===== config.mk =====
export PLATFORM = ihp-sg13g2
export DESIGN_NAME = dense_vec_packer
export DESIGN_NICKNAME = d
export VERILOG_FILES = /design/src/rtl/dense_vec_packer.sv
export SDC_FILE = /design/constraint.sdc
export NUM_CORES = 1
export LEC_CHECK = 0
export BUFFER_PORTS_ARGS = -buffer_cell sg13g2_buf_4
export CELL_PAD_IN_SITES_DETAIL_PLACEMENT = 2
export CELL_PAD_IN_SITES_GLOBAL_PLACEMENT = 2
export CORE_UTILIZATION = 40
export DETAILED_ROUTE_END_ITERATION = 8
export PLACE_DENSITY_LB_ADDON = 0.2
export SLEW_MARGIN = 5
export SYNTH_ARGS = -nofsm -noshare
export SYNTH_HDL_FRONTEND = slang
export SYNTH_SLANG_ARGS = --single-unit

===== constraint.sdc =====
create_clock -name clk -period 2.8 [get_ports clk]
set_input_delay 0.14 -clock clk [delete_from_list [all_inputs] [get_ports clk]]
set_output_delay 0.14 -clock clk [all_outputs]
set_load 0.01 [all_outputs]

===== src/rtl/dense_vec_packer.sv =====
// dense_vec_packer: collects a serial stream of fixed-point elements into one
// NB-element vector for a dense layer, then holds it until the layer takes it.
//
// A vector closes on an accepted s_last beat or when slot NB-1 is written,
// whichever comes first. len_err flags a vector that closed early (s_last
// before slot NB-1) or late (slot NB-1 written without s_last). Slots that a
// vector never wrote read as zero.
//
// Build option: define DENSE_PACK_DBUF_EN to add a shadow fill buffer. The
// stream then keeps flowing while a finished vector waits in HOLD, and a
// completed shadow vector replaces the held one without a vec_valid bubble.
module dense_vec_packer #(
    parameter int unsigned fixed = 32,
    parameter int unsigned NB    = 42
) (
    input  logic                clk,
    input  logic                rst,
    input  logic [fixed-1:0]    s_data,
    input  logic                s_valid,
    input  logic                s_last,
    output logic                s_ready,
    output logic [NB*fixed-1:0] vec,
    output logic                vec_valid,
    input  logic                vec_ready,
    output logic                len_err
);

    localparam int unsigned     CntW     = (NB > 1) ? $clog2(NB) : 1;
    localparam logic [CntW-1:0] LastSlot = CntW'(NB - 1);
    localparam logic [CntW-1:0] CntOne   = CntW'(1);

    typedef enum logic [0:0] {
        StFill,
        StHold
    } state_e;

    // Control state
    state_e          state_q;
    logic [CntW-1:0] cnt_q;
    logic            s_ready_q;
    logic            vec_valid_q;
    logic            len_err_q;

    // Output vector buffer; this is what vec shows
    logic [fixed-1:0] buf_q [NB];

    // Beat bookkeeping for the primary buffer
    logic accept;
    logic fill_beat;
    logic fill_at_last;
    logic fill_done;
    logic fill_err;
    logic release_vec;

    assign accept       = s_valid && s_ready_q;
    assign fill_beat    = accept && (state_q == StFill);
    assign fill_at_last = (cnt_q == LastSlot);
    assign fill_done    = fill_beat && (s_last || fill_at_last);
    // Mismatch when s_last and the final slot disagree
    assign fill_err     = s_last ^ fill_at_last;
    // vec_valid is high throughout HOLD, so vec_ready outside HOLD is ignored
    assign release_vec  = (state_q == StHold) && vec_ready;

`ifdef DENSE_PACK_DBUF_EN
    // Shadow buffer, filled while the primary vector sits in HOLD
    logic [fixed-1:0] shd_q [NB];
    logic [fixed-1:0] shd_next [NB];
    logic [CntW-1:0]  shd_cnt_q;
    logic             shd_full_q;
    logic             shd_err_q;

    logic hold_beat;
    logic shd_at_last;
    logic shd_done;
    logic shd_err_beat;

    assign hold_beat    = accept && (state_q == StHold);
    assign shd_at_last  = (shd_cnt_q == LastSlot);
    assign shd_done     = hold_beat && (s_last || shd_at_last);
    assign shd_err_beat = s_last ^ shd_at_last;

    // Shadow contents including this cycle's beat, so a hand-off on the same
    // edge as a shadow write carries the new element along
    always_comb begin
        for (int i = 0; i < NB; i++) begin
            shd_next[i] = shd_q[i];
            if (hold_beat && (shd_cnt_q == CntW'(i))) begin
                shd_next[i] = s_data;
            end
        end
    end

    // Shadow storage: written in HOLD, emptied whenever the held vector leaves
    always_ff @(posedge clk or negedge rst) begin
        if (!rst) begin
            for (int i = 0; i < NB; i++) begin
                shd_q[i] <= '0;
            end
        end else if (release_vec) begin
            for (int i = 0; i < NB; i++) begin
                shd_q[i] <= '0;
            end
        end else if (hold_beat) begin
            for (int i = 0; i < NB; i++) begin
                if (shd_cnt_q == CntW'(i)) begin
                    shd_q[i] <= s_data;
                end
            end
        end
    end
`endif

    // Primary buffer: slot writes while filling; on hand-off it is either
    // cleared or reloaded from the shadow so no stale slot survives
    always_ff @(posedge clk or negedge rst) begin
        if (!rst) begin
            for (int i = 0; i < NB; i++) begin
                buf_q[i] <= '0;
            end
        end else if (release_vec) begin
            for (int i = 0; i < NB; i++) begin
`ifdef DENSE_PACK_DBUF_EN
                buf_q[i] <= shd_next[i];
`else
                buf_q[i] <= '0;
`endif
            end
        end else if (fill_beat) begin
            for (int i = 0; i < NB; i++) begin
                if (cnt_q == CntW'(i)) begin
                    buf_q[i] <= s_data;
                end
            end
        end
    end

    // FILL/HOLD controller with registered s_ready, vec_valid and len_err
    always_ff @(posedge clk or negedge rst) begin
        if (!rst) begin
            state_q     <= StFill;
            cnt_q       <= '0;
            s_ready_q   <= 1'b0;
            vec_valid_q <= 1'b0;
            len_err_q   <= 1'b0;
`ifdef DENSE_PACK_DBUF_EN
            shd_cnt_q   <= '0;
            shd_full_q  <= 1'b0;
            shd_err_q   <= 1'b0;
`endif
        end else begin
            len_err_q <= 1'b0;
            case (state_q)
                StFill: begin
                    s_ready_q <= 1'b1;
                    if (fill_beat) begin
                        if (fill_done) begin
                            state_q     <= StHold;
                            cnt_q       <= '0;
                            vec_valid_q <= 1'b1;
                            len_err_q   <= fill_err;
`ifndef DENSE_PACK_DBUF_EN
                            // Single buffer: nowhere to put beats until released
                            s_ready_q   <= 1'b0;
`endif
                        end else begin
                            cnt_q <= cnt_q + CntOne;
                        end
                    end
                end
                StHold: begin
`ifdef DENSE_PACK_DBUF_EN
                    if (vec_ready) begin
                        shd_cnt_q  <= '0;
                        shd_full_q <= 1'b0;
                        s_ready_q  <= 1'b1;
                        if (shd_full_q) begin
                            // Finished shadow becomes vec; vec_valid stays up
                            len_err_q <= shd_err_q;
                        end else if (shd_done) begin
                            // Shadow completes on the hand-off edge itself
                            len_err_q <= shd_err_beat;
                        end else begin
                            // Partial shadow continues filling as the primary
                            state_q     <= StFill;
                            vec_valid_q <= 1'b0;
                            cnt_q       <= shd_cnt_q + CntW'(hold_beat);
                        end
                    end else if (shd_done) begin
                        // Both buffers occupied: stall the stream
                        shd_full_q <= 1'b1;
                        shd_err_q  <= shd_err_beat;
                        shd_cnt_q  <= '0;
                        s_ready_q  <= 1'b0;
                    end else if (hold_beat) begin
                        shd_cnt_q <= shd_cnt_q + CntOne;
                    end
`else
                    if (vec_ready) begin
                        state_q     <= StFill;
                        cnt_q       <= '0;
                        vec_valid_q <= 1'b0;
                        s_ready_q   <= 1'b1;
                    end
`endif
                end
                default: begin
                    state_q <= StFill;
                end
            endcase
        end
    end

    // Flatten the buffer onto the vector port, element i at vec[i*fixed +: fixed]
    for (genvar g = 0; g < NB; g++) begin : g_slot
        assign vec[g*fixed +: fixed] = buf_q[g];
    end

    assign s_ready   = s_ready_q;
    assign vec_valid = vec_valid_q;
    assign len_err   = len_err_q;

endmodule


===== ihp-sg13g2_excerpts/config.mk =====
# Excerpt of ihp-sg13g2/config.mk
# The design's config.mk overrides what is set with ?=.
export DONT_USE_CELLS += \
sg13g2_lgcp_1 \
sg13g2_sighold \
sg13g2_slgcp_1 \
sg13g2_dfrbp_2
export CORE_MARGIN ?= 17.5
export PLACE_DENSITY ?= 0.65
export MIN_ROUTING_LAYER    ?= Metal2
export MAX_ROUTING_LAYER    ?= Metal5

===== ihp-sg13g2_excerpts/tech.lef =====
# Excerpt of ihp-sg13g2/lef/sg13g2_tech.lef
LAYER Metal1
  TYPE ROUTING ;
  DIRECTION HORIZONTAL ;
  PITCH 0.42 ;
  WIDTH 0.16 ;
END Metal1
LAYER Metal2
  TYPE ROUTING ;
  DIRECTION VERTICAL ;
  PITCH 0.48 ;
  WIDTH 0.20 ;
END Metal2
LAYER Metal3
  TYPE ROUTING ;
  DIRECTION HORIZONTAL ;
  PITCH 0.42 ;
  WIDTH 0.20 ;
END Metal3
LAYER Metal4
  TYPE ROUTING ;
  DIRECTION VERTICAL ;
  PITCH 0.48 ;
  WIDTH 0.20 ;
END Metal4
LAYER Metal5
  TYPE ROUTING ;
  DIRECTION HORIZONTAL ;
  PITCH 0.42 ;
  WIDTH 0.20 ;
END Metal5
# Excerpt of ihp-sg13g2/lef/sg13g2_stdcell.lef
SITE CoreSite
  CLASS CORE ;
  SIZE 0.48 BY 3.78 ;
END CoreSite

===== ihp-sg13g2_excerpts/setRC.tcl =====
# Excerpt of ihp-sg13g2/setRC.tcl
# kohm/um and pF/um, for estimates until the routed wires are extracted.
set_layer_rc -layer Metal2 -resistance 2.53519E-03 -capacitance 1.69121E-04
set_layer_rc -layer Metal3 -resistance 1.54329E-03 -capacitance 1.82832E-04
set_layer_rc -layer Metal4 -resistance 6.31424E-04 -capacitance 1.66454E-04
set_layer_rc -layer Metal5 -resistance 6.84051E-04 -capacitance 8.57431E-05
set_wire_rc -signal -resistance 2.07259E-03 -capacitance 1.73072E-04
set_wire_rc -clock -resistance 2.48603E-03 -capacitance 1.44812E-04

===== ihp-sg13g2_excerpts/cells.lib =====
/* Excerpt of the cell library that the flow read, with its values unchanged. It holds, for a
   selection of cell families, the type with the most total area after synthesis (run 1). It also
   covers part of the worst setup path after layout (run 1). Some of that path's arcs have their
   delay table, with only the index points near the path's slews and loads. The other tables are
   samples, cut to their first index points. Everything else is left out. */
/* ihp-sg13g2/lib/sg13g2_stdcell_typ_1p20V_25C.lib */
library (sg13g2_stdcell_typ_1p20V_25C) {
  delay_model : table_lookup;
  capacitive_load_unit (1,pf);
  leakage_power_unit : "1pW";
  time_unit : "1ns";
  voltage_unit : "1V";
  nom_temperature : 25;
  nom_voltage : 1.2;
  operating_conditions (sg13g2_stdcell_typ_1p20V_25C) {
    process : 1;
    temperature : 25;
    voltage : 1.2;
  }
  power_lut_template (POWER_7x7ds1) {
    variable_1 : input_transition_time;
    variable_2 : total_output_net_capacitance;
  }
  lu_table_template (TIMING_DELAY_7x7ds1) {
    variable_1 : input_net_transition;
    variable_2 : total_output_net_capacitance;
  }
  power_lut_template (passive_POWER_7x1ds1) {
    variable_1 : input_transition_time;
  }
  cell (sg13g2_a21oi_1) {
    area : 9.072;
    cell_leakage_power : 114.477;
    pin (Y) {
      direction : "output";
      function : "!((A1*A2)+B1)";
      max_capacitance : 0.3;
      timing () {
        related_pin : "A2";
        timing_sense : negative_unate;
        timing_type : combinational;
        cell_fall (TIMING_DELAY_7x7ds1) {
          index_1 ("0.0186, 0.0966");
          index_2 ("0.001, 0.0234, 0.039");
          values ( \
            "0.0437264, 0.138243, 0.202253", \
            "0.0725252, 0.175583, 0.240124" \
          );
        }
      }
      internal_power () {
        related_pin : "B1";
        rise_power (POWER_7x7ds1) {
          index_1 ("0.0186, 0.0966, 0.174");
          index_2 ("0.001, 0.0234, 0.039");
          values ( \
            "0.00220478, 0.00264468, 0.0026041", \
            "0.00214634, 0.00240001, 0.00244723", \
            "0.00229774, 0.00232475, 0.00238325" \
          );
        }
      }
    }
    pin (A1) {
      direction : "input";
      capacitance : 0.00301392;
    }
    pin (A2) {
      direction : "input";
      capacitance : 0.00304949;
    }
    pin (B1) {
      direction : "input";
      capacitance : 0.00287829;
    }
  }
  cell (sg13g2_and4_1) {
    area : 14.5152;
    pin (X) {
      direction : "output";
      function : "(A*B*C*D)";
      max_capacitance : 0.3;
      timing () {
        related_pin : "D";
        timing_sense : positive_unate;
        timing_type : combinational;
        cell_rise (TIMING_DELAY_7x7ds1) {
          index_1 ("0.0966, 0.174");
          index_2 ("0.001, 0.0234, 0.039");
          values ( \
            "0.167619, 0.250848, 0.296248", \
            "0.188147, 0.272422, 0.317811" \
          );
        }
      }
    }
    pin (A) {
      direction : "input";
      capacitance : 0.00236977;
    }
    pin (B) {
      direction : "input";
      capacitance : 0.00249579;
    }
    pin (C) {
      direction : "input";
      capacitance : 0.00249119;
    }
    pin (D) {
      direction : "input";
      capacitance : 0.00249915;
    }
  }
  cell (sg13g2_buf_1) {
    area : 7.2576;
    pin (X) {
      direction : "output";
      function : "A";
      max_capacitance : 0.3;
      timing () {
        related_pin : "A";
        timing_sense : positive_unate;
        timing_type : combinational;
        cell_rise (TIMING_DELAY_7x7ds1) {
          index_1 ("0.0966, 0.174");
          index_2 ("0.001, 0.0234, 0.039, 0.0648");
          values ( \
            "0.0829743, 0.149228, 0.192875, 0.26469", \
            "0.103788, 0.170779, 0.214343, 0.286279" \
          );
        }
        cell_fall (TIMING_DELAY_7x7ds1) {
          index_1 ("0.0966, 0.174, 0.3294, 0.6408, 1.263");
          index_2 ("0.0234, 0.039, 0.0648, 0.108");
          values ( \
            "0.142136, 0.177085, 0.234525, 0.330515", \
            "0.163464, 0.198522, 0.256115, 0.352066", \
            "0.194589, 0.229552, 0.287209, 0.383192", \
            "0.237272, 0.27227, 0.32979, 0.425438", \
            "0.292907, 0.329177, 0.387075, 0.482603" \
          );
        }
      }
    }
    pin (A) {
      direction : "input";
      capacitance : 0.00226339;
    }
  }
  cell (sg13g2_dfrbpq_1) {
    area : 48.9888;
    cell_leakage_power : 510.516;
    pin (Q) {
      direction : "output";
      function : "IQ";
      max_capacitance : 0.3;
      timing () {
        related_pin : "CLK";
        timing_sense : non_unate;
        timing_type : rising_edge;
        cell_rise (TIMING_DELAY_7x7ds1) {
          index_1 ("0.0186, 0.0966");
          index_2 ("0.0234, 0.039, 0.0648");
          values ( \
            "0.221556, 0.264872, 0.336742", \
            "0.259702, 0.303134, 0.374646" \
          );
        }
      }
    }
    pin (CLK) {
      direction : "input";
      capacitance : 0.00276968;
      internal_power () {
        rise_power (passive_POWER_7x1ds1) {
          index_1 ("0.0186, 0.0966");
          values ( \
            "0.0110468, 0.0106605" \
          );
        }
      }
    }
    pin (D) {
      direction : "input";
      capacitance : 0.00141962;
    }
    pin (RESET_B) {
      direction : "input";
      capacitance : 0.00508666;
    }
    ff (IQ,IQN) {
      clear : "RESET_B'";
      clocked_on : "CLK";
      next_state : "D";
    }
  }
  cell (sg13g2_nand2_1) {
    area : 7.2576;
    cell_leakage_power : 81.2456;
    pin (Y) {
      direction : "output";
      function : "!(A*B)";
      max_capacitance : 0.3;
      timing () {
        related_pin : "B";
        timing_sense : negative_unate;
        timing_type : combinational;
        cell_rise (TIMING_DELAY_7x7ds1) {
          index_1 ("0.0966, 0.174");
          index_2 ("0.001, 0.0234");
          values ( \
            "0.0522366, 0.133473", \
            "0.0659379, 0.1681" \
          );
        }
      }
    }
    pin (A) {
      direction : "input";
      capacitance : 0.00288593;
    }
    pin (B) {
      direction : "input";
      capacitance : 0.00297812;
    }
  }
  cell (sg13g2_nand4_1) {
    area : 10.8864;
    pin (Y) {
      direction : "output";
      function : "!(A*B*C*D)";
      max_capacitance : 0.3;
      timing () {
        related_pin : "D";
        timing_sense : negative_unate;
        timing_type : combinational;
        cell_fall (TIMING_DELAY_7x7ds1) {
          index_1 ("0.0186, 0.0966, 0.174");
          index_2 ("0.039, 0.0648, 0.108");
          values ( \
            "0.383439, 0.585524, 0.924268", \
            "0.412895, 0.615797, 0.954387", \
            "0.436884, 0.639755, 0.978807" \
          );
        }
      }
    }
    pin (A) {
      direction : "input";
      capacitance : 0.00287103;
    }
    pin (B) {
      direction : "input";
      capacitance : 0.00301034;
    }
    pin (C) {
      direction : "input";
      capacitance : 0.00302907;
    }
    pin (D) {
      direction : "input";
      capacitance : 0.00299934;
    }
  }
  cell (sg13g2_o21ai_1) {
    area : 9.072;
    cell_leakage_power : 126.64;
    pin (Y) {
      direction : "output";
      function : "!((A1+A2)*B1)";
      max_capacitance : 0.3;
    }
    pin (A1) {
      direction : "input";
      capacitance : 0.00337155;
    }
    pin (A2) {
      direction : "input";
      capacitance : 0.0033406;
    }
    pin (B1) {
      direction : "input";
      capacitance : 0.00320963;
    }
  }
}

Word-level counts from Yosys, hierarchy flattened:

Index checks and enable logic that the tools add are counted.

* output and inout port bits: 1347
* register bits after elaboration: 1354
* word-level logic and storage cells: 250
* input bits: 37

* equal/unequal tests: 44
* bitwise operators: 2
* multiplexer cells: 63
* $add $sub $neg: 1
* reduce and logical (&&, ||, !) cells: 93

Operators with widths (count)
* two-way mux 1344 bit: 2
* two-way mux 32 bit: 42
* equality test 6 x 5 -> 1 bit (second input constant): 16
* AND reduction 2 bit: 43
* nonzero test 2 bit: 43
* equality test 6 bit (second input constant): 10
* equality test 6 x 4 -> 1 bit (second input constant): 8
* equality test 6 x 3 -> 1 bit (second input constant): 4
* two-way mux 6 bit: 3
* equality test 6 x 2 -> 1 bit (second input constant): 2
* two-way mux 1 bit: 12
* case mux 6 bit (2 select lines): 1
* adder 6 x 1 -> 6 bit (second input constant): 1
* equality test 6 x 1 -> 1 bit (second input constant): 1
* zero test 6 bit: 1
* != test 2 bit (second input constant): 3
* case mux 1 bit (2 select lines): 3
* logical AND 1 bit: 4
* AND reduction 3 bit: 1
* logical OR 1 bit: 1
* NOT 1 bit: 1
* bitwise XOR 1 bit: 1

Logic depth before layout (Yosys ltp):

Gate-level depths: netlist (run 1).

* word-level depth: 6
* depth in mapped cells: 9

Least setup slack after synthesis (run 1):

Ideal clock, no wire load.

* kind: reg-to-reg
* from: register s_ready_q, in the netlist s_ready
* to: register buf_q, in the netlist vec[1084]
* setup time: 0.125 ns
* path slack: 1.548 ns
* data arrival time: 1.127 ns
* path buffers: 5
* cell stages (with the launch flop): 10
* clock period less this slack: 1.252 ns
* cells stage by stage: dfrbpq_1 -> buf_8 -> nand3b_1 -> buf_8 -> buf_16 -> nor4_1 -> buf_8 -> buf_16 -> nand2_1 -> a21oi_2

* cells in the longest elaborated chain, start to end: 4

RTL lines
* start: declaration: line 40 `logic s_ready_q;`
* start signal: assignment: line 142 `s_ready_q <= 1'b0;`
* start signal: assignment: line 154 `s_ready_q <= 1'b1;`
* start signal: assignment: line 163 `s_ready_q <= 1'b0;`
* logical AND 1 bit: line 55 `assign accept = s_valid && s_ready_q;`
* logical AND 1 bit: line 56 `assign fill_beat = accept && (state_q == StFill);`
* nonzero test 2 bit (no line)
* AND reduction 2 bit (no line)
* end signal: indexed assignment: line 131 `buf_q[i] <= s_data;`
* end: declaration: line 45 `logic [fixed-1:0] buf_q [NB];`

Every way passes these cells.
A chain may end at the register's enable or synchronous reset.

Worst setup path after layout (run 1):

* from: register cnt_q[1]
* to: register buf_q, in the netlist vec[1007]

* cells in the longest elaborated chain, start to end: 3

RTL lines
* start: declaration: line 39 `logic [CntW-1:0] cnt_q;`
* start signal: assignment: line 166 `cnt_q <= cnt_q + CntOne;`
* equality test 6 x 5 -> 1 bit: line 130 `if (cnt_q == CntW'(i)) begin`
* nonzero test 2 bit (no line)
* AND reduction 2 bit (no line)

Every way passes these cells.

Use of the excerpt's cells after synthesis (run 1):

Cells by type
* dfrbpq_1: count 1354, area 66330.8 um^2
* a21oi_1: count 1158, area 10505.4 um^2
* nand2_1: count 1209, area 8774.4 um^2
* o21ai_1: count 887, area 8046.9 um^2
* buf_1: count 275, area 1995.8 um^2
* nand4_1: count 9, area 98.0 um^2
* and4_1: count 1, area 14.5 um^2
* other types (24): count 1452, area 17427.3 um^2
* all cells: count 6345, area 113193.2 um^2

Cell delays on the worst setup path of the routed design (run 1):

Loads are pin plus wire capacitance. Wire resistance can move a delay away from a plain table lookup.

* kind: reg-to-reg
* launch clock arrival: 0.4366 ns

Arcs
* dfrbpq_1: pins CLK -> Q, transitions rise -> rise, wire delay to the input 0.0000 ns, input transition 0.0267 ns, output load 0.0360 pF, cell delay 0.2602 ns, arrival at the output 0.6969 ns
* buf_1: pins A -> X, transitions rise -> rise, wire delay to the input 0.0005 ns, input transition 0.1513 ns, output load 0.0378 pF, cell delay 0.2042 ns, arrival at the output 0.9016 ns
* and4_1: pins D -> X, transitions rise -> rise, wire delay to the input 0.0003 ns, input transition 0.1595 ns, output load 0.0162 pF, cell delay 0.2414 ns, arrival at the output 1.1433 ns
* nand4_1: pins D -> Y, transitions rise -> fall, wire delay to the input 0.0003 ns, input transition 0.0900 ns, output load 0.0842 pF, cell delay 0.7621 ns, arrival at the output 1.9057 ns
* buf_1: pins A -> X, transitions fall -> fall, wire delay to the input 0.0055 ns, input transition 0.9220 ns, output load 0.0579 pF, cell delay 0.3393 ns, arrival at the output 2.2505 ns
* buf_1: pins A -> X, transitions fall -> fall, wire delay to the input 0.0009 ns, input transition 0.1888 ns, output load 0.0353 pF, cell delay 0.1926 ns, arrival at the output 2.4440 ns
* nand2_1: pins B -> Y, transitions fall -> rise, wire delay to the input 0.0008 ns, input transition 0.1159 ns, output load 0.0052 pF, cell delay 0.0719 ns, arrival at the output 2.5168 ns
* a21oi_1: pins A2 -> Y, transitions rise -> fall, wire delay to the input 0.0001 ns, input transition 0.0517 ns, output load 0.0034 pF, cell delay 0.0664 ns, arrival at the output 2.5832 ns

* data arrival time: 2.5832 ns
* required time: 3.1066 ns
* path slack: 0.5234 ns

==> results of run 1 <==
-- metrics by stage --
| stage | power (W) | instance area [um^2] |
|---|---|---|
| floorplan | 0.0301 | 113000 |
| global placement | 0.0326 | 133000 |
| detailed placement | 0.0327 | 133000 |
| CTS | 0.0507 | 144000 |
| global route | 0.0519 | 144000 |
| finish | 0.0510 | 144000 |
-- flip-flops by register name, summed over array words and instances (netlist names) --
register / cells
vec_valid: 1
len_err: 1
state_q: 1
s_ready: 1
cnt_q: 6
vec: 1344
-- cell type report --
type	instances	share of cell area [%]
inverter	4	0.0151
sequential	1354	46.0
clock buffer	230	7.23
multi-input combinational	4152	24.8
timing repair buffer	2842	22.0
-- routing by layer --
layer,GRT usage (%),vias up,wire [um]
Metal1,-,27300,-
Metal2,41.5,30800,226000
Metal3,28.2,1853,204000
Metal4,1.25,81,21100
Metal5,0.209,-,2160
-- how the worst min path moves through the flow --
stage | to | slack [ns] | cells past startpoint
after floorplan | cnt_q[0] | 0.24 | 0
after global placement | vec[991] | 0.28 | 2
after detailed placement | vec[447] | 0.29 | 2
after CTS | cnt_q[4] | 0.04 | 5
after global routing | cnt_q[4] | 0.04 | 5
final | cnt_q[4] | 0.15 | 5
-- synthesized netlist by cell type, drive strengths merged --
cell / number
a21o: 1
nor2: 16
nor4: 19
nand3: 771
o21ai: 887
mux2: 1
buf: 835
nand3b: 2
or4: 10
or2: 15
nor3: 4
nand4: 9
nand2b: 21
nand2: 1210
nor2b: 2
a21oi: 1168
xnor2: 5
dfrbpq: 1354
and4: 1
and2: 9
inv: 4
or3: 1
-- layout by cell type (no fill, tap or decap) --
cell type and instances:
sg13g2_a21o_1 1, sg13g2_a21oi_1 1158, sg13g2_a21oi_2 10, sg13g2_and2_1 9
sg13g2_and4_1 1, sg13g2_buf_1 1279, sg13g2_buf_16 231, sg13g2_buf_2 104
sg13g2_buf_4 1403, sg13g2_buf_8 19, sg13g2_dfrbpq_1 1354, sg13g2_dlygate4sd3_1 36
sg13g2_inv_1 4, sg13g2_mux2_1 1, sg13g2_nand2_1 1209, sg13g2_nand2_2 1
sg13g2_nand2b_1 20, sg13g2_nand2b_2 1, sg13g2_nand3_1 771, sg13g2_nand3b_1 2
sg13g2_nand4_1 9, sg13g2_nor2_1 16, sg13g2_nor2b_1 2, sg13g2_nor3_1 3
sg13g2_nor3_2 1, sg13g2_nor4_1 12, sg13g2_nor4_2 7, sg13g2_o21ai_1 887
sg13g2_or2_1 15, sg13g2_or3_1 1, sg13g2_or4_1 10, sg13g2_xnor2_1 5
-- kinds of logic (layout without fill, tap and decap cells) --
kind of cell           count (synthesis)  count (layout)  share of synthesized area, %
AO/OA/AOI/OAI                       2056            2056                          16.5
XOR/XNOR                               5               5                        0.0641
buffers and inverters                839            3076                          9.82
flip-flops                          1354            1354                          58.6
multiplexers                           1               1                        0.0160
AND/OR/NAND/NOR                     2090            2090                          15.0
-- worst max-delay path, delay by kind of cell (launching register included) --
kind	cells	cell delay, ns
AND/OR/NAND/NOR	3	1.07
buffers and inverters	3	0.73
flip-flops	1	0.26
AO/OA/AOI/OAI	1	0.07
-- power groups by stage --
stage               Sequential, W  Combinational, W  Clock [W]
floorplan                  0.0280           0.00211          0
global placement           0.0281           0.00448          0
detailed placement         0.0281           0.00460          0
CTS                        0.0279           0.00467     0.0181
global route               0.0280           0.00504     0.0189
finish                     0.0279           0.00474     0.0183
-- what timing repair did --
item	in CTS	in global routing
hold buffers	36	0
endpoints found under the hold margin	132	0
setup buffers	0	0
==> metrics.txt, run 1 <==
portion of synthesized cell area occupied by the leading cell type=58.6%; CP max stage cell=sg13g2_nand4_1; leading post-synthesis cells by cell area=sg13g2_dfrbpq_1 (59%), sg13g2_a21oi_1 (9.3%), sg13g2_nand2_1 (7.8%), sg13g2_o21ai_1 (7.1%), sg13g2_nand3_1 (6.2%); power share of the sequential group=54.8%; final-layout setup total negative slack=0 ns; Crit path top cell by count=sg13g2_buf_1; post-placement setup slack=0.478 ns; number of instances in the synthesized netlist=6345; vias post-DR=60100; area of the placeable core=0.281 mm^2; violations in the final reports=fanout limit; total die area=0.321 mm^2; endpoint of the worst setup timing path=vec[1007]; Final Hold Vio Count=0; Setup CP Type=reg -> reg; CTS Buffer Depth=4; synthesized netlist net count=6382; result of the run=finished with violations; GRT Total Usage=17.5%; kind of end point of the critical path=flop; global route total overflow=0; area leader, netlist=sg13g2_dfrbpq_1; initial cell density of the core=40.3%; Cell Count Post-Placement=8316; startpoint of the tightest hold check path=s_valid; setup repair after global routing missed its margin=false; largest fanout on the critical path=8; First DRT Iteration DRCs=4666; maximum number of pins on one net before global-route repair=17; I/O pin count=1384; netlist area before placement=0.113 mm^2; reg2reg setup slack=0.52 ns; total wirelength of the detailed-routed design=454 mm; Max Freq=0.439 GHz; synthesized area per cell=17.8 um^2; final worst path period share=81.3%; area taken by flip-flops and latches=0.0663 mm^2; CTS H-Tree Depth=5; Register-to-Register Path Depth=7; Final Util=51.3%; area growth from synthesis to layout=27.4%; post-DP HPWL=360 mm; Die X-Extent=567 um; Reg2Reg Launch Point=cnt_q[1]; maxcap violations=0; via count of the first global-routing pass=61200; fraction of layout cells with a size suffix above 1=20.7%; Crit path largest cell delay=0.76 ns; post-layout min period=2.28 ns; switching part of the total=19.8%; Worst setup SP type=flop; required arrival time at the worst endpoint=3.11 ns; pins over their fanout limit=1; Lkg Pwr=9510 nW; Pre-antenna DRT Iters=5; wire length of the first global-routing pass=615 mm; startpoint of the worst setup timing path=cnt_q[1]; num tapcells=0; clock buffer count from CTS=219; data arrival time of the critical path=2.58 ns; power per unit of standard cell area=353 mW/mm^2; share of total power in the clock network=35.9%; die boundary height=567 um; TritonCTS clock tree=done; post-synthesis cell type count=31; transition at the pin with the smallest max-transition slack=0.922 ns; ANT nets after route=0; Post-Layout Cell Count=8582; switching power summed over all nets=0.0101 W; Seq/Total Area, Yosys=58.6%; power share of the combinational group=9.3%; area of the multi-input gates=0.0358 mm^2; final layout net count=8610; slew margin rel.=63.2%; final setup margin=0.523 ns; count of buffers inserted at the top-level ports=1383; final setup vio count=0; source-to-sink clock delay at the later pin of the worst-skew pair=0.44 ns; maximum clock skew at final layout=0.0130 ns; DR DRC count=0; CTS clk-pin slew, worst paths=0.03 ns; # fillers=17000; global placement routability congestion=0.612; drt wl/cell=52.8 um; placement row count=140; via density per instance=7.00; Critical R2R Capture=vec[1007]; number of flip-flops and latches in the synthesized netlist=1354; crit path cell chain=buf_1 -> and4_1 -> nand4_1 -> buf_1 -> buf_1 -> nand2_1 -> a21oi_1; type of the tightest min-delay check=in -> reg; warning count from the yosys run=1; final count of pins violating max slew=0; Int Pwr=0.0409 W; antenna violations before repair=4; CTS Root Cell=sg13g2_buf_16; total inserted antenna cells=0; quantity of gates resized following cts=0; Peak supply drop=13000 uV; number of clock sinks=1354; Hold Worst Slack=0.152 ns
No activity file was read; power rests on OpenSTA's default activity.
==> run 2, diff against run 1 <==
- CORE_UTILIZATION: 40 -> 33
- clock period: 2.8 -> 1.9 ns (I/O delays scaled with it)
==> metrics.txt, run 2 (synthesis gave the netlist of run 1 again) <==
result of the run=finished with violations; violations in the final reports=fanout limit; post-DP HPWL=385 mm (+6.8%); vias post-DR=60100 (+0.060%); startpoint of the worst setup timing path=cnt_q[2]; ANT nets after route=0 (unchanged); maxcap violations=0 (unchanged); via count of the first global-routing pass=62600 (+2.2%); maximum number of pins on one net before global-route repair=17 (unchanged); commonest non-fill, non-tap cells in the layout=sg13g2_buf_4 (1429), sg13g2_dfrbpq_1 (1354), sg13g2_buf_1 (1335); Metal4 Wirelength=19.1 mm (-9.8%); area growth from synthesis to layout=29.5%; Pre-antenna DRT Iters=5 (unchanged); routed length on Metal3=216 mm (+5.7%); fraction of layout cells with a size suffix above 1=21.8% (+1.1 points); DR DRC count=0 (unchanged); setup repair after global routing missed its margin=false; First DRT Iteration DRCs=4396 (-5.8%); Final Hold Vio Count=0 (unchanged); die boundary height=621 um (+9.5%); routed length on Metal2=243 mm (+7.6%); final worst path period share=94.0% (+13 points); global route total overflow=0 (unchanged); kind of end point of the critical path=flop; Reg2Reg Launch Point=cnt_q[2]; drt wl/cell=54.5 um (+3.1%); reg2reg setup slack=0.11 ns (-0.41 ns); TritonCTS clock tree=done; final layout net count=8799 (+2.2%); via density per instance=6.83 (-2.4%); I/O pin count=1384 (unchanged); post-layout min period=1.79 ns (-0.491 ns); global placement routability congestion=0.607 (-0.78%); total wirelength of the detailed-routed design=479 mm (+5.7%); area of the placeable core=0.341 mm^2 (+21%); # fillers=21700 (+28%); CTS Root Cell=sg13g2_buf_16; num tapcells=0 (unchanged); CTS clk-pin slew, worst paths=0.03 ns (about the same); largest fanout on the critical path=8 (unchanged); source-to-sink clock delay at the later pin of the worst-skew pair=0.46 ns (+0.02 ns); Die X-Extent=621 um (+9.5%); antenna violations before repair=18 (+14); clock buffer count from CTS=219 (unchanged); wire length of the first global-routing pass=647 mm (+5.1%); Critical R2R Capture=vec[986]; pins over their fanout limit=7 (+6); placement row count=154 (+10%); Setup CP Type=reg -> reg; final-layout setup total negative slack=0 ns (unchanged); number of flip-flops under the largest register name=1344 (unchanged); count of buffers inserted at the top-level ports=1383 (unchanged); transition at the pin with the smallest max-transition slack=0.484 ns (-0.438 ns); number of cells on the worst hold path=2 (-3); final setup vio count=0 (unchanged); Worst Hold End=vec[908]; required arrival time at the worst endpoint=2.23 ns (-0.88 ns); CTS Buffer Depth=4 (unchanged); Max Freq=0.560 GHz (+27%); initial cell density of the core=33.2% (-7.0 points); power per unit of standard cell area=516 mW/mm^2 (+46%); Register-to-Register Path Depth=9 (+2); data arrival time of the critical path=2.11 ns (-0.47 ns); final count of pins violating max slew=0 (unchanged); Worst setup SP type=flop; most common library cell in the layout ignoring fill and taps=sg13g2_buf_4; maximum clock skew at final layout=0.0147 ns (+0.00168 ns); number of clock sinks=1354 (unchanged); total die area=0.385 mm^2 (+20%); Hold Worst Slack=0.292 ns (+0.140 ns); Lkg Pwr=13000 nW (+37%); Peak supply drop=23800 uV (+83%); startpoint of the tightest hold check path=vec[908]; type of the tightest min-delay check=reg -> reg; GRT Total Usage=15.5% (-1.9 points); CTS H-Tree Depth=5 (unchanged); slew margin rel.=80.7% (+17 points)
==> run 2: cell types whose count changed in the layout (fill, tap and decap cells not counted), moves of 3 or more <==
| cell | change |
|---|---|
| sg13g2_buf_8 | +26 |
| sg13g2_antennanp | +27 |
| sg13g2_nor4_1 | -3 |
| sg13g2_buf_2 | +77 |
| sg13g2_buf_1 | +56 |
| sg13g2_buf_4 | +26 |
| sg13g2_nor4_2 | +3 |
==> run 2: power breakdown <==
part	total (W)	internal, W	switching [W]
Sequential	0.0412	0.0403	0.000866
Clock	0.0271	0.0176	0.00946
Combinational	0.00742	0.00252	0.00490
==> run 2: worst max-delay path by stage <==
stage	end	slack [ns]	depth (start not counted)
2_1_floorplan	vec[1084]	0.65	9
3_3_place_gp	vec[976]	0.11	8
3_5_place_dp	vec[910]	0.05	8
4_1_cts	vec[986]	0.05	8
5_1_grt	vec[989]	0.03	9
6_report	vec[986]	0.11	9
==> run 2: per-stage QoR <==
| step | cells | utilization [%] | setup WS (ns) | area, um^2 | power (W) |
|---|---|---|---|---|---|
| floorplan | 6345 | - | 0.648 | 113000 | 0.0444 |
| global placement | 8499 | 39.7 | 0.108 | 135000 | 0.0486 |
| detailed placement | 8502 | 39.7 | 0.0509 | 135000 | 0.0487 |
| CTS | 8770 | 43.0 | 0.0481 | 146000 | 0.0756 |
| global route | 8780 | 43.0 | 0.0314 | 147000 | 0.0773 |
| finish | 8798 | 43.0 | 0.114 | 147000 | 0.0757 |
==> run 2: cell type report <==
type                    count  area [um^2]  area share, %
diodes                     27          147          0.100
clock buffers             230        10400           7.12
inverters                   4         21.8         0.0149
multi-input cells        4152        35800           24.4
flip-flops and latches   1354        66300           45.2
repair buffers           3031        33900           23.1
==> run 2: per-layer routing <==
layer | track usage (%) | vias to the layer above | share of wire (%)
Metal1 | - | 27800 | -
Metal2 | 36.9 | 30700 | 51
Metal3 | 25.1 | 1577 | 45
Metal4 | 1.15 | 84 | 4.0
Metal5 | 0.0698 | - | 0.26
==> run 2: what timing repair did <==
action                                 4_1_cts  5_1_grt
endpoints found under the hold margin      251        0
resized for setup                            0        5
setup endpoints to repair                    0       71
hold buffers                                38        0
setup buffers                                0        1
==> run 2: worst max-delay path, cell delays in order, from the launching register on <==
cell and delay (ns):
sg13g2_dfrbpq_1 0.22, sg13g2_buf_1 0.18, sg13g2_nand3b_1 0.16, sg13g2_buf_4 0.12
sg13g2_nor4_2 0.17, sg13g2_buf_2 0.22, sg13g2_buf_1 0.20, sg13g2_buf_1 0.23
sg13g2_nand2_1 0.11, sg13g2_o21ai_1 0.05
